[src/rtl/seq_detect_ctrl.sv]
// Programmable serial pattern-detection run controller.
// A start latches a shadow configuration; the run then counts matches and ends on target, window or abort.
module seq_detect_ctrl #(
  parameter int MAXLEN = 8,
  parameter int CNTW   = 8,
  parameter int WINW   = 16,
  parameter int LENW   = $clog2(MAXLEN) + 1
) (
  input  logic              i_clk,
  input  logic              i_rst_n,
  input  logic              i_start,
  input  logic              i_abort,
  input  logic [MAXLEN-1:0] i_cfg_pattern,
  input  logic [LENW-1:0]   i_cfg_len,
  input  logic              i_cfg_overlap,
  input  logic [CNTW-1:0]   i_cfg_target,
  input  logic [WINW-1:0]   i_cfg_window,
  input  logic              i_bit_in,
  input  logic              i_bit_valid,
  output logic              o_bit_ready,
  output logic              o_match,
  output logic [CNTW-1:0]   o_match_cnt,
  output logic [WINW-1:0]   o_bits_cnt,
  output logic              o_busy,
  output logic              o_done,
  output logic              o_hit_target,
  output logic              o_timeout,
  output logic              o_aborted,
  output logic              o_cfg_err
);

  typedef enum logic [1:0] {
    ST_IDLE = 2'd0,
    ST_RUN  = 2'd1,
    ST_DONE = 2'd2
  } state_t;

  state_t            r_state;
  logic [MAXLEN-1:0] r_pattern;
  logic [LENW-1:0]   r_len;
  logic              r_overlap;
  logic [CNTW-1:0]   r_target;
  logic [WINW-1:0]   r_window;
  // The oldest history bit is only ever needed by the compare, so it is never stored.
  logic [MAXLEN-2:0] r_hist;
  logic [LENW-1:0]   r_fill;
  logic              r_match;
  logic [CNTW-1:0]   r_matchCnt;
  logic [WINW-1:0]   r_bitsCnt;
  logic              r_hitTarget;
  logic              r_timeout;
  logic              r_aborted;
  logic              r_cfgErr;

  logic              w_lenBad;
  logic [MAXLEN-1:0] w_histNew;
  logic [MAXLEN-1:0] w_mask;
  logic [LENW-1:0]   w_fillNew;
  logic              w_patHit;
  logic              w_isMatch;
  logic [CNTW-1:0]   w_matchCntNew;
  logic [WINW-1:0]   w_bitsCntNew;
  logic              w_hitTarget;
  logic              w_hitWindow;

  always_comb begin
    w_lenBad      = (i_cfg_len == '0) || (i_cfg_len > LENW'(MAXLEN));
    w_histNew     = {r_hist, i_bit_in};
    w_mask        = ~({MAXLEN{1'b1}} << r_len);
    w_fillNew     = (r_fill >= r_len) ? r_len : r_fill + 1'b1;
    w_patHit      = ((w_histNew ^ r_pattern) & w_mask) == '0;
    w_isMatch     = (w_fillNew == r_len) && w_patHit;
    w_matchCntNew = r_matchCnt;
    if (w_isMatch && (r_matchCnt != {CNTW{1'b1}})) begin
      w_matchCntNew = r_matchCnt + 1'b1;
    end
    w_bitsCntNew  = r_bitsCnt + 1'b1;
    w_hitTarget   = (r_target != '0) && (w_matchCntNew == r_target);
    w_hitWindow   = (r_window != '0) && (w_bitsCntNew == r_window);
  end

  always_ff @(posedge i_clk or negedge i_rst_n) begin
    if (!i_rst_n) begin
      r_state     <= ST_IDLE;
      r_pattern   <= '0;
      r_len       <= '0;
      r_overlap   <= 1'b0;
      r_target    <= '0;
      r_window    <= '0;
      r_hist      <= '0;
      r_fill      <= '0;
      r_match     <= 1'b0;
      r_matchCnt  <= '0;
      r_bitsCnt   <= '0;
      r_hitTarget <= 1'b0;
      r_timeout   <= 1'b0;
      r_aborted   <= 1'b0;
      r_cfgErr    <= 1'b0;
    end else begin
      r_match <= 1'b0;
      case (r_state)
        ST_IDLE, ST_DONE: begin
          if (i_start) begin
            r_matchCnt  <= '0;
            r_bitsCnt   <= '0;
            r_hist      <= '0;
            r_fill      <= '0;
            r_hitTarget <= 1'b0;
            r_timeout   <= 1'b0;
            r_aborted   <= 1'b0;
            if (w_lenBad) begin
              r_cfgErr <= 1'b1;
              r_state  <= ST_DONE;
            end else begin
              r_cfgErr  <= 1'b0;
              r_pattern <= i_cfg_pattern;
              r_len     <= i_cfg_len;
              r_overlap <= i_cfg_overlap;
              r_target  <= i_cfg_target;
              r_window  <= i_cfg_window;
              r_state   <= ST_RUN;
            end
          end
        end
        ST_RUN: begin
          // Abort wins over a bit offered in the same cycle.
          if (i_abort) begin
            r_aborted <= 1'b1;
            r_state   <= ST_DONE;
          end else if (i_bit_valid) begin
            r_hist     <= w_histNew[MAXLEN-2:0];
            r_fill     <= (w_isMatch && !r_overlap) ? '0 : w_fillNew;
            r_bitsCnt  <= w_bitsCntNew;
            r_matchCnt <= w_matchCntNew;
            r_match    <= w_isMatch;
            if (w_hitTarget) begin
              r_hitTarget <= 1'b1;
              r_state     <= ST_DONE;
            end else if (w_hitWindow) begin
              r_timeout <= 1'b1;
              r_state   <= ST_DONE;
            end
          end
        end
        default: r_state <= ST_IDLE;
      endcase
    end
  end

  assign o_bit_ready  = (r_state == ST_RUN);
  assign o_busy       = (r_state == ST_RUN);
  assign o_done       = (r_state == ST_DONE);
  assign o_match      = r_match;
  assign o_match_cnt  = r_matchCnt;
  assign o_bits_cnt   = r_bitsCnt;
  assign o_hit_target = r_hitTarget;
  assign o_timeout    = r_timeout;
  assign o_aborted    = r_aborted;
  assign o_cfg_err    = r_cfgErr;

endmodule

[config.mk]
export PLATFORM = asap7
export DESIGN_NAME = seq_detect_ctrl
export DESIGN_NICKNAME = d
export VERILOG_FILES = /design/src/rtl/seq_detect_ctrl.sv
export SDC_FILE = /design/constraint.sdc
export NUM_CORES = 1
export LEC_CHECK = 0
export BUFFER_PORTS_ARGS = -buffer_cell BUFx2_ASAP7_75t_R
export CORE_UTILIZATION = 55
export CORNER = TC
export CTS_CLUSTER_DIAMETER = 20
export DETAILED_ROUTE_END_ITERATION = 7
export PLACE_DENSITY = 0.78
export SYNTH_ARGS = -nofsm -noshare
export SYNTH_HDL_FRONTEND = slang
export SYNTH_SLANG_ARGS = --single-unit
[constraint.sdc]
# times in ps, capacitances in fF
create_clock -name i_clk -period 510 [get_ports i_clk]
set_input_delay 76.5 -clock i_clk [delete_from_list [all_inputs] [get_ports i_clk]]
set_output_delay 76.5 -clock i_clk [all_outputs]
set_load 3 [all_outputs]
==> impl_metrics.yaml, run 1 <==
floorplanning:
  rows: 43
  fp.dieArea_um2: 193
  fp.dieW_um: 13.9
  die_y_um: 13.9
  io_pins: 75
  start_util_pct: 56.5
  core_region_area_um2: 138
synthesis:
  synth_comb_area_leader: "compound AO/OA/AOI/OAI gates"
  synth_xor_area_share_pct: 7.63
  ys_warn_count: 1
  synth_top_area_cell: "DFFASRHQNx1"
  ys_seq_area_share_pct: 38.4
  yosys.area_share.simple_pct: 22.7
  synth_compound_area_share_pct: 24.7
  yosys-top-cells-area: "DFFASRHQNx1 (38%), AO21x1 (10%), NOR2x1 (5.9%)"
  postSynthCellCount: 581
  ys_seq_elements: 79
  synth.distinct_cells: 39
  syn_area_um2: 78.0
  netlist.area_leader.share_pct: 38.4
  avgSynthCellArea_um2: 0.134
  yosys.area_share.adder_pct: 0.168
sta:
  tns_ps: 0
  setup_violations: 0
  finalCritPeriodShare_pct: 94.7
  period_needed_ps: 483
  fmax_mhz: 2070
  rsz0062_at_grt: "false"
  timing.final.ws_setup_ps: 27.0
  drv_slew: 0
  hold_slack_ps: 27.4
  slew_headroom_pct: 28.6
  tightest_slew_ps: 228
  hold_viol: 0
  skew_ps: 3.98
critical_path:
  start_kind: "flop"
  rr_startpoint: "r_len[1]"
  critPathBufInv: 2
  endpoint_kind: "flop"
  crit_chain: "INVx1, AO22x1, AOI21x1, OA31x2, OA211x2, BUFx3, OAI21x1, AND4x1, AND4x1, AO221x1, AO221x2"
  path_max_fanout: 11
  cpMostUsedCell: "AND4x1"
  critPathKind: "reg2reg"
  r2r_slack_ps: 27
  cp.arrival_ps: 532
  critPathSlowestCell: "DFFASRHQNx1"
  slowest_delay_ps: 96
  critPathTopFamily: "compound AO/OA/AOI/OAI gates"
  required_ps: 559
  timing.rr.end: "r_state[1]"
  r2r.worst_path.cells: 11
min_path:
  holdPathStages: 2
  worstHoldStart: "i_cfg_window[5]"
  holdPathEnd: "r_window[5]"
  hold_class: "in2reg"
layout:
  final_common_cell: "AO21x1"
  diodes: 0
  layoutNonFillerInstCount: 819
  syn_to_final_growth_pct: 15.8
  mostFrequentLayoutCells: "AO21x1 (92), DFFASRHQNx1 (79), TIEHIx1 (79)"
  drive_above_1_share_pct: 29.5
  final_nets: 771
route:
  drc_errors: 0
  vias: 6019
  routed_wl_um: 1660
  wl_per_cell_um: 2.02
  first_iter_violations: 200
  drtAntennaViolNets: 0
  first_pass_iters: 3
  via_per_inst: 7.35
global_route:
  first_global_vias: 5481
  grt_pass1_wl_um: 2650
  grt_max_degree: 59
  grt.total_usage_pct: 10.6
  grt.overflow.total: 0
pwr:
  p_per_area_nw_per_um2: 6640
  max-vdd-ir-drop_uv: 2560
  power_uw: 600
  power_leakage_uw: 0.0642
placement:
  dp_hpwl_um: 1240
  dpl_worst_slack_ps: 34.5
  gp_congestion: 0.563
  place_inst: 803
  io_buffers: 74
clocking:
  cts_max_path_buffers: 2
  clock_latency_ps: 65
  cts.sinks: 79
  cts_buffers: 9
  cts_tree: "done"
  post-cts-setup-buffers: 0
  htree_levels: 3
  cts_hold_buf: 0
  clockRootBuffer: "BUFx4"
  clk_pin_slew_ps: 26
  cts_repair_resize_count: 0
run_status:
  status: "complete, no violations"
job:
  maxCapViolCount: 0
## synthesized netlist by cell type, drive strengths merged
| cell | instances |
|---|---|
| OR4 | 6 |
| BUF | 31 |
| OA222 | 1 |
| OA22 | 8 |
| AO21 | 92 |
| INV | 58 |
| OR3 | 16 |
| AO31 | 1 |
| AOI22 | 2 |
| AO32 | 12 |
| OAI21 | 20 |
| OR5 | 2 |
| DFFASRHQN | 79 |
| AOI21 | 4 |
| NAND3 | 3 |
| XOR2 | 12 |
| OR2 | 15 |
| AND3 | 27 |
| NOR2 | 53 |
| AO221 | 5 |
| OA211 | 10 |
| AND5 | 5 |
| XNOR2 | 25 |
| MAJ | 1 |
| AND2 | 15 |
| NAND2 | 29 |
| AOI221 | 1 |
| AO22 | 2 |
| OAI22 | 2 |
| OA21 | 20 |
| TIEHI | 1 |
| AND4 | 21 |
| OA31 | 2 |
## metal layers
metal | track usage [%] | vias up | routed length (um)
M2 | 24.4 | 3270 | 567
M6 | 0 | 0 | 0
M7 | 0 | - | 0
M4 | 2.87 | 58 | 205
M3 | 21.3 | 452 | 829
M1 | - | 2239 | -
M5 | 3.57 | 0 | 54
## layout make-up
class                      instances  area (um^2)
tap                               86         2.51
sequential                        79         29.9
tie                               79         3.46
multi-input combinational        412         43.0
fill                             726         47.6
inverter                          58         2.54
clock buffer                      14         1.68
clock inverter                     2        0.423
timing repair buffer              89         6.71
## cell families (layout without fill, tap and decap cells)
family	count (synthesis)	after routing
compound gates	182	182
xor+xnor	37	37
fa+ha+maj	1	1
buf+inv	89	163
flops	79	79
other cells	1	79
simple gates	192	192
## where the power goes
part / internal [uW] / switching (uW) / total (uW) / leakage [uW]
Sequential: 172 / 43.0 / 215 / 0.0124
Clock: 62.7 / 66.5 / 129 / 0.00240
Combinational: 135 / 120 / 256 / 0.0494
Total: 370 / 230 / 600 / 0.0642
## metrics by stage
step / utilization [%] / area [um^2]
6_report: 65.5 / 90.3
5_1_grt: 65.5 / 90.3
4_1_cts: 65.5 / 90.3
3_5_place_dp: 63.9 / 88.2
3_3_place_gp: 63.9 / 88.2
2_1_floorplan: - / 81.4
## worst max path at each step
| stage | start | endpoint | slack (ps) | cells past startpoint |
|---|---|---|---|---|
| global placement | r_len[1] | r_state[1] | 42 | 11 |
| finish | r_len[1] | r_state[1] | 27 | 11 |
| detailed placement | r_len[1] | r_state[1] | 35 | 11 |
| CTS | r_len[1] | r_state[1] | 32 | 11 |
| global route | r_len[1] | r_state[1] | 18 | 11 |
| floorplan | o_bits_cnt[1] | r_state[1] | 18 | 11 |
## state kept, by name, indices dropped and copies added (netlist names)
register	cells
r_target	8
o_match	1
o_hit_target	1
r_fill	4
o_aborted	1
r_len	4
r_window	16
r_hist	7
r_pattern	8
r_overlap	1
o_bits_cnt	16
o_timeout	1
r_state	2
o_cfg_err	1
o_match_cnt	8
(Power assumes the default switching activity.)
==> run 2, diff against run 1 <==
--- a/config.mk
+++ b/config.mk
@@ -11,6 +11,7 @@
 export CTS_CLUSTER_DIAMETER = 20
 export DETAILED_ROUTE_END_ITERATION = 7
 export PLACE_DENSITY = 0.78
+export RECOVER_POWER = 25
 export SYNTH_ARGS = -nofsm -noshare
 export SYNTH_HDL_FRONTEND = slang
 export SYNTH_SLANG_ARGS = --single-unit
==> constraint.sdc (replaced) <==
# times in ps, capacitances in fF
create_clock -name i_clk -period 470 [get_ports i_clk]
set_input_delay 70.5 -clock i_clk [delete_from_list [all_inputs] [get_ports i_clk]]
set_output_delay 70.5 -clock i_clk [all_outputs]
set_load 3 [all_outputs]
==> impl_metrics.yaml, run 2 (synthesis gave the netlist of run 1 again) <==
clocking:
  cts_repair_resize_count: 0
  cts_tree: "done"
  cts_buffers: 9
  clk_pin_slew_ps: 27
  htree_levels: 3
  cts_hold_buf: 0
  cts.sinks: 79
  clockRootBuffer: "BUFx4"
  cts_max_path_buffers: 2
  clock_latency_ps: 67
critical_path:
  critPathBufInv: 2
  crit_chain: "BUFx3, OA21x2, OA222x2, OR2x2, OA31x2, OA211x2, BUFx6f, AO21x1, NAND2x1, AND5x1, AO221x1, AO221x2"
  path_max_fanout: 7
  slowest_delay_ps: 71
  endpoint_kind: "flop"
  critPathTopFamily: "compound AO/OA/AOI/OAI gates"
  cp.arrival_ps: 510
  critPathKind: "reg2reg"
  critPathSlowestCell: "DFFASRHQNx1"
  required_ps: 521
  start_kind: "flop"
floorplanning:
  io_pins: 75
  core_region_area_um2: 138
  fp.dieW_um: 13.9
  die_y_um: 13.9
  fp.dieArea_um2: 193
  rows: 43
  start_util_pct: 56.5
sta:
  tightest_slew_ps: 180
  fmax_mhz: 2180
  rsz0062_at_grt: "false"
  period_needed_ps: 459
  tns_ps: 0
  hold_viol: 0
  slew_headroom_pct: 43.7
  skew_ps: 5.26
  timing.final.ws_setup_ps: 10.6
  drv_slew: 0
  setup_violations: 0
  finalCritPeriodShare_pct: 97.7
layout:
  seqCellArea_um2: 29.9
  layoutNonFillerInstCount: 841
  diodes: 0
  syn_to_final_growth_pct: 17.9
  final_common_cell: "AO21x1"
  mostFrequentLayoutCells: "AO21x1 (92), DFFASRHQNx1 (79), TIEHIx1 (79)"
  fill_cells: 754
  drive_above_1_share_pct: 31.7
  final_nets: 793
  multiInputGateArea_um2: 43.2
global_route:
  first_global_vias: 5631
  grt.overflow.total: 0
  grt_max_degree: 45
  grt.total_usage_pct: 10.8
  grt_pass1_wl_um: 2690
placement:
  place_inst: 817
  dp_hpwl_um: 1250
  gp_congestion: 0.564
  io_buffers: 74
  dpl_worst_slack_ps: 2.31
route:
  drc_errors: 0
  first_pass_iters: 4
  wl_per_cell_um: 1.99
  first_iter_violations: 208
  via_per_inst: 7.23
  vias: 6082
  routed_wl_um: 1670
  drtAntennaViolNets: 0
job:
  maxCapViolCount: 0
pwr:
  p_sw_uw: 257
  seq_power_share_pct: 35.5
  power_uw: 647
  p_per_area_nw_per_um2: 7040
  p_int_uw: 390
  power_frac_comb_pct: 45.1
  power_leakage_uw: 0.0674
  clock_power_share_pct: 19.4
  max-vdd-ir-drop_uv: 2840
  swShare_pct: 39.7
run_status:
  status: "complete, no violations"
min_path:
  hold_class: "in2reg"
[run 2: worst paths after layout]
path,slack [ps],depth (start not counted),to,startpoint
max in group asynchronous,278,2,r_hist[1],i_rst_n
worst max register to register,11,12,r_state[1],r_len[1]
min in group asynchronous,34,1,r_pattern[1],i_rst_n
worst min register to register,59,1,o_cfg_err,o_cfg_err
worst min-delay path,20,2,r_target[3],i_cfg_target[3]
worst max-delay path,11,12,r_state[1],r_len[1]
[run 2: metal layers]
metal | vias to the layer above | GRT usage, % | routed length [um]
M1 | 2283 | - | -
M2 | 3289 | 25.3 | 592
M3 | 457 | 21.3 | 820
M4 | 53 | 3.65 | 214
M5 | 0 | 2.65 | 43
M6 | 0 | 0 | 0
M7 | - | 0 | 0
[run 2: final cells by class]
type	count	area share, %
Multi-Input combinational cell	412	47.0
Sequential cell	79	32.6
Timing Repair Buffer	111	9.42
Tie cell	79	3.76
Inverter	58	2.76
Tap cell	86	2.73
Clock buffer	10	1.19
Clock inverter	6	0.587
[run 2: worst reg2reg max path: cells and delay by family (launching register included)]
family                 cells  stage delay (ps)
DFF                        1               71
and+or+nand+nor            3               83
AOI/OAI and AO/OA          7              236
buffers and inverters      2               55
[run 2: what timing repair did]
action | CTS | global route
setup buffers | 5 | 3
endpoints found under the setup margin | 1 | 2
pin swaps | 0 | 3
[run 2: power by group through the flow]
stage / logic [uW] / registers (uW) / clock network [uW]
after floorplan: 244 / 224 / 0
after global placement: 276 / 235 / 0
after detailed placement: 280 / 235 / 0
after CTS: 287 / 230 / 127
after global routing: 304 / 232 / 134
final: 292 / 230 / 126
[run 2: stage by stage]
stage	util, %	hold WS, ps	instance area [um^2]
finish	66.7	19.8	91.9
global route	66.7	14.9	91.9
detailed placement	65.0	59.1	89.6
global placement	65.0	58.1	89.6
floorplan	-	49.3	81.6
CTS	66.5	18.5	91.7
==> run 3, diff against run 2 <==
--- a/config.mk
+++ b/config.mk
@@ -5,12 +5,12 @@
 export SDC_FILE = /design/constraint.sdc
 export NUM_CORES = 1
 export LEC_CHECK = 0
-export BUFFER_PORTS_ARGS = -buffer_cell BUFx2_ASAP7_75t_R
 export CORE_UTILIZATION = 55
 export CORNER = TC
 export CTS_CLUSTER_DIAMETER = 20
 export DETAILED_ROUTE_END_ITERATION = 7
-export PLACE_DENSITY = 0.78
+export DONT_BUFFER_PORTS = 1
+export PLACE_DENSITY = 0.84
 export RECOVER_POWER = 25
 export SYNTH_ARGS = -nofsm -noshare
 export SYNTH_HDL_FRONTEND = slang
==> impl_metrics.yaml, run 3 (synthesis gave the netlist of run 1 again) <==
run_status:
  status: "finished with violations"
  violations: "slew limit"
clocking:
  clockRootBuffer: "BUFx4"
  cts.sinks: 79
  htree_levels: 3
  cts_buffers: 9
  clock_latency_ps: 66
  cts_max_path_buffers: 2
  clk_pin_slew_ps: 28
  cts_tree: "done"
floorplanning:
  fp.dieW_um: 13.9
  start_util_pct: 56.5
  core_region_area_um2: 138
  rows: 43
  fp.dieArea_um2: 193
  io_pins: 75
  die_y_um: 13.9
sta:
  slew_headroom_pct: -13.8
  finalCritPeriodShare_pct: 96.4
  rsz0062_at_grt: "false"
  fmax_mhz: 2210
  skew_ps: 4.77
  setup_violations: 0
  drv_slew: 80
  hold_viol: 0
  tightest_slew_ps: 364
  period_needed_ps: 453
  timing.final.ws_setup_ps: 16.9
route:
  first_iter_violations: 135
  drtAntennaViolNets: 0
  drc_errors: 0
  via_per_inst: 7.60
  wl_per_cell_um: 2.20
  routed_wl_um: 1710
  vias: 5901
  first_pass_iters: 3
global_route:
  grt_pass1_wl_um: 2670
  first_global_vias: 5402
  grt.overflow.total: 0
  grt.total_usage_pct: 10.6
  grt_max_degree: 80
pwr:
  power_leakage_uw: 0.0627
  p_per_area_nw_per_um2: 7420
  max-vdd-ir-drop_uv: 3140
placement:
  io_buffers: 0
  dpl_worst_slack_ps: -4.84
  gp_congestion: 0.571
  dp_hpwl_um: 1270
critical_path:
  path_max_fanout: 7
  required_ps: 518
  critPathKind: "reg2reg"
  rr_startpoint: "o_bits_cnt[5]"
  endpoint_kind: "flop"
  worstSetupStartpoint: "o_bits_cnt[5]"
  start_kind: "flop"
  cp.arrival_ps: 501
layout:
  diodes: 0
  mostFrequentLayoutCells: "AO21x1 (92), DFFASRHQNx1 (79), TIEHIx1 (79)"
  final_common_cell: "AO21x1"
  final_core_util_pct: 63.5
  fill_cells: 711
  syn_to_final_growth_pct: 12.3
  drive_above_1_share_pct: 25.2
  final_nets: 728
min_path:
  worstHoldStart: "i_cfg_window[5]"
  hold_class: "in2reg"
job:
  maxCapViolCount: 0
[run 3: changes by cell type in the layout (fill, tap and decap cells not counted), sizes merged]
cell	change
INV	-1
BUF	-64
[run 3: metal layers]
metal / track usage (%) / wire length (um) / up-vias / share of wire, %
M1: - / - / 2154 / -
M2: 22.3 / 541 / 3228 / 32
M3: 22.1 / 872 / 450 / 51
M4: 4.43 / 218 / 69 / 13
M5: 3.34 / 76 / 0 / 4.4
M6: 0 / 0 / 0 / 0
M7: 0 / 0 / - / 0
[run 3: area by class of cell]
type                            instances  area [um^2]  area share, %
Clock buffer                           11         1.30           1.48
Clock inverter                          5        0.481          0.549
Inverter                               58         2.54           2.90
Multi-Input combinational cell        412         43.2           49.3
Sequential cell                        79         29.9           34.2
Tap cell                               86         2.51           2.86
Tie cell                               79         3.46           3.94
Timing Repair Buffer                   46         4.17           4.76
[run 3: critical path: stages, from the launching register on]
cell	delay, ps
DFFASRHQNx1	75
OR2x2	35
OR5x1	54
BUFx3	30
OR3x1	32
XNOR2x2	29
XOR2x2	34
AND4x1	32
AND5x2	44
AO221x1	35
AO221x2	33
[run 3: timing repair]
action | in CTS | in global routing
pin swaps | 0 | 1
setup buffers | 3 | 11
setup endpoints to repair | 1 | 1
hold buffers | 1 | 1
hold endpoints to repair | 79 | 1
[run 3: path summary, 6_finish.rpt]
kind,endpoint,slack [ps],cells past startpoint
min in group asynchronous,o_cfg_err,75,1
setup reg to reg,r_state[1],17,10
max in group asynchronous,o_hit_target,319,1
hold / removal,r_window[5],4,1
hold reg to reg,o_cfg_err,59,1
setup / recovery,r_state[1],17,10
[run 3: stage by stage]
step / setup TNS [ps] / total power [uW] / hold slack (ps) / instances / instance area [um^2]
3_3_place_gp: 0 / 497 / 51.3 / 744 / 84.3
4_1_cts: 0 / 641 / 3.41 / 764 / 86.5
5_1_grt: 0 / 670 / 0.392 / 776 / 87.6
3_5_place_dp: -4.84 / 503 / 50.5 / 744 / 84.3
2_1_floorplan: -8.55 / 468 / 49.3 / 659 / 81.6
6_report: 0 / 650 / 3.71 / 776 / 87.6
[run 3: where the power goes]
| part | switching [uW] | internal (uW) |
|---|---|---|
| Combinational | 138 | 150 |
| Sequential | 41.5 | 187 |
| Clock | 76.8 | 56.4 |
| Total | 257 | 393 |
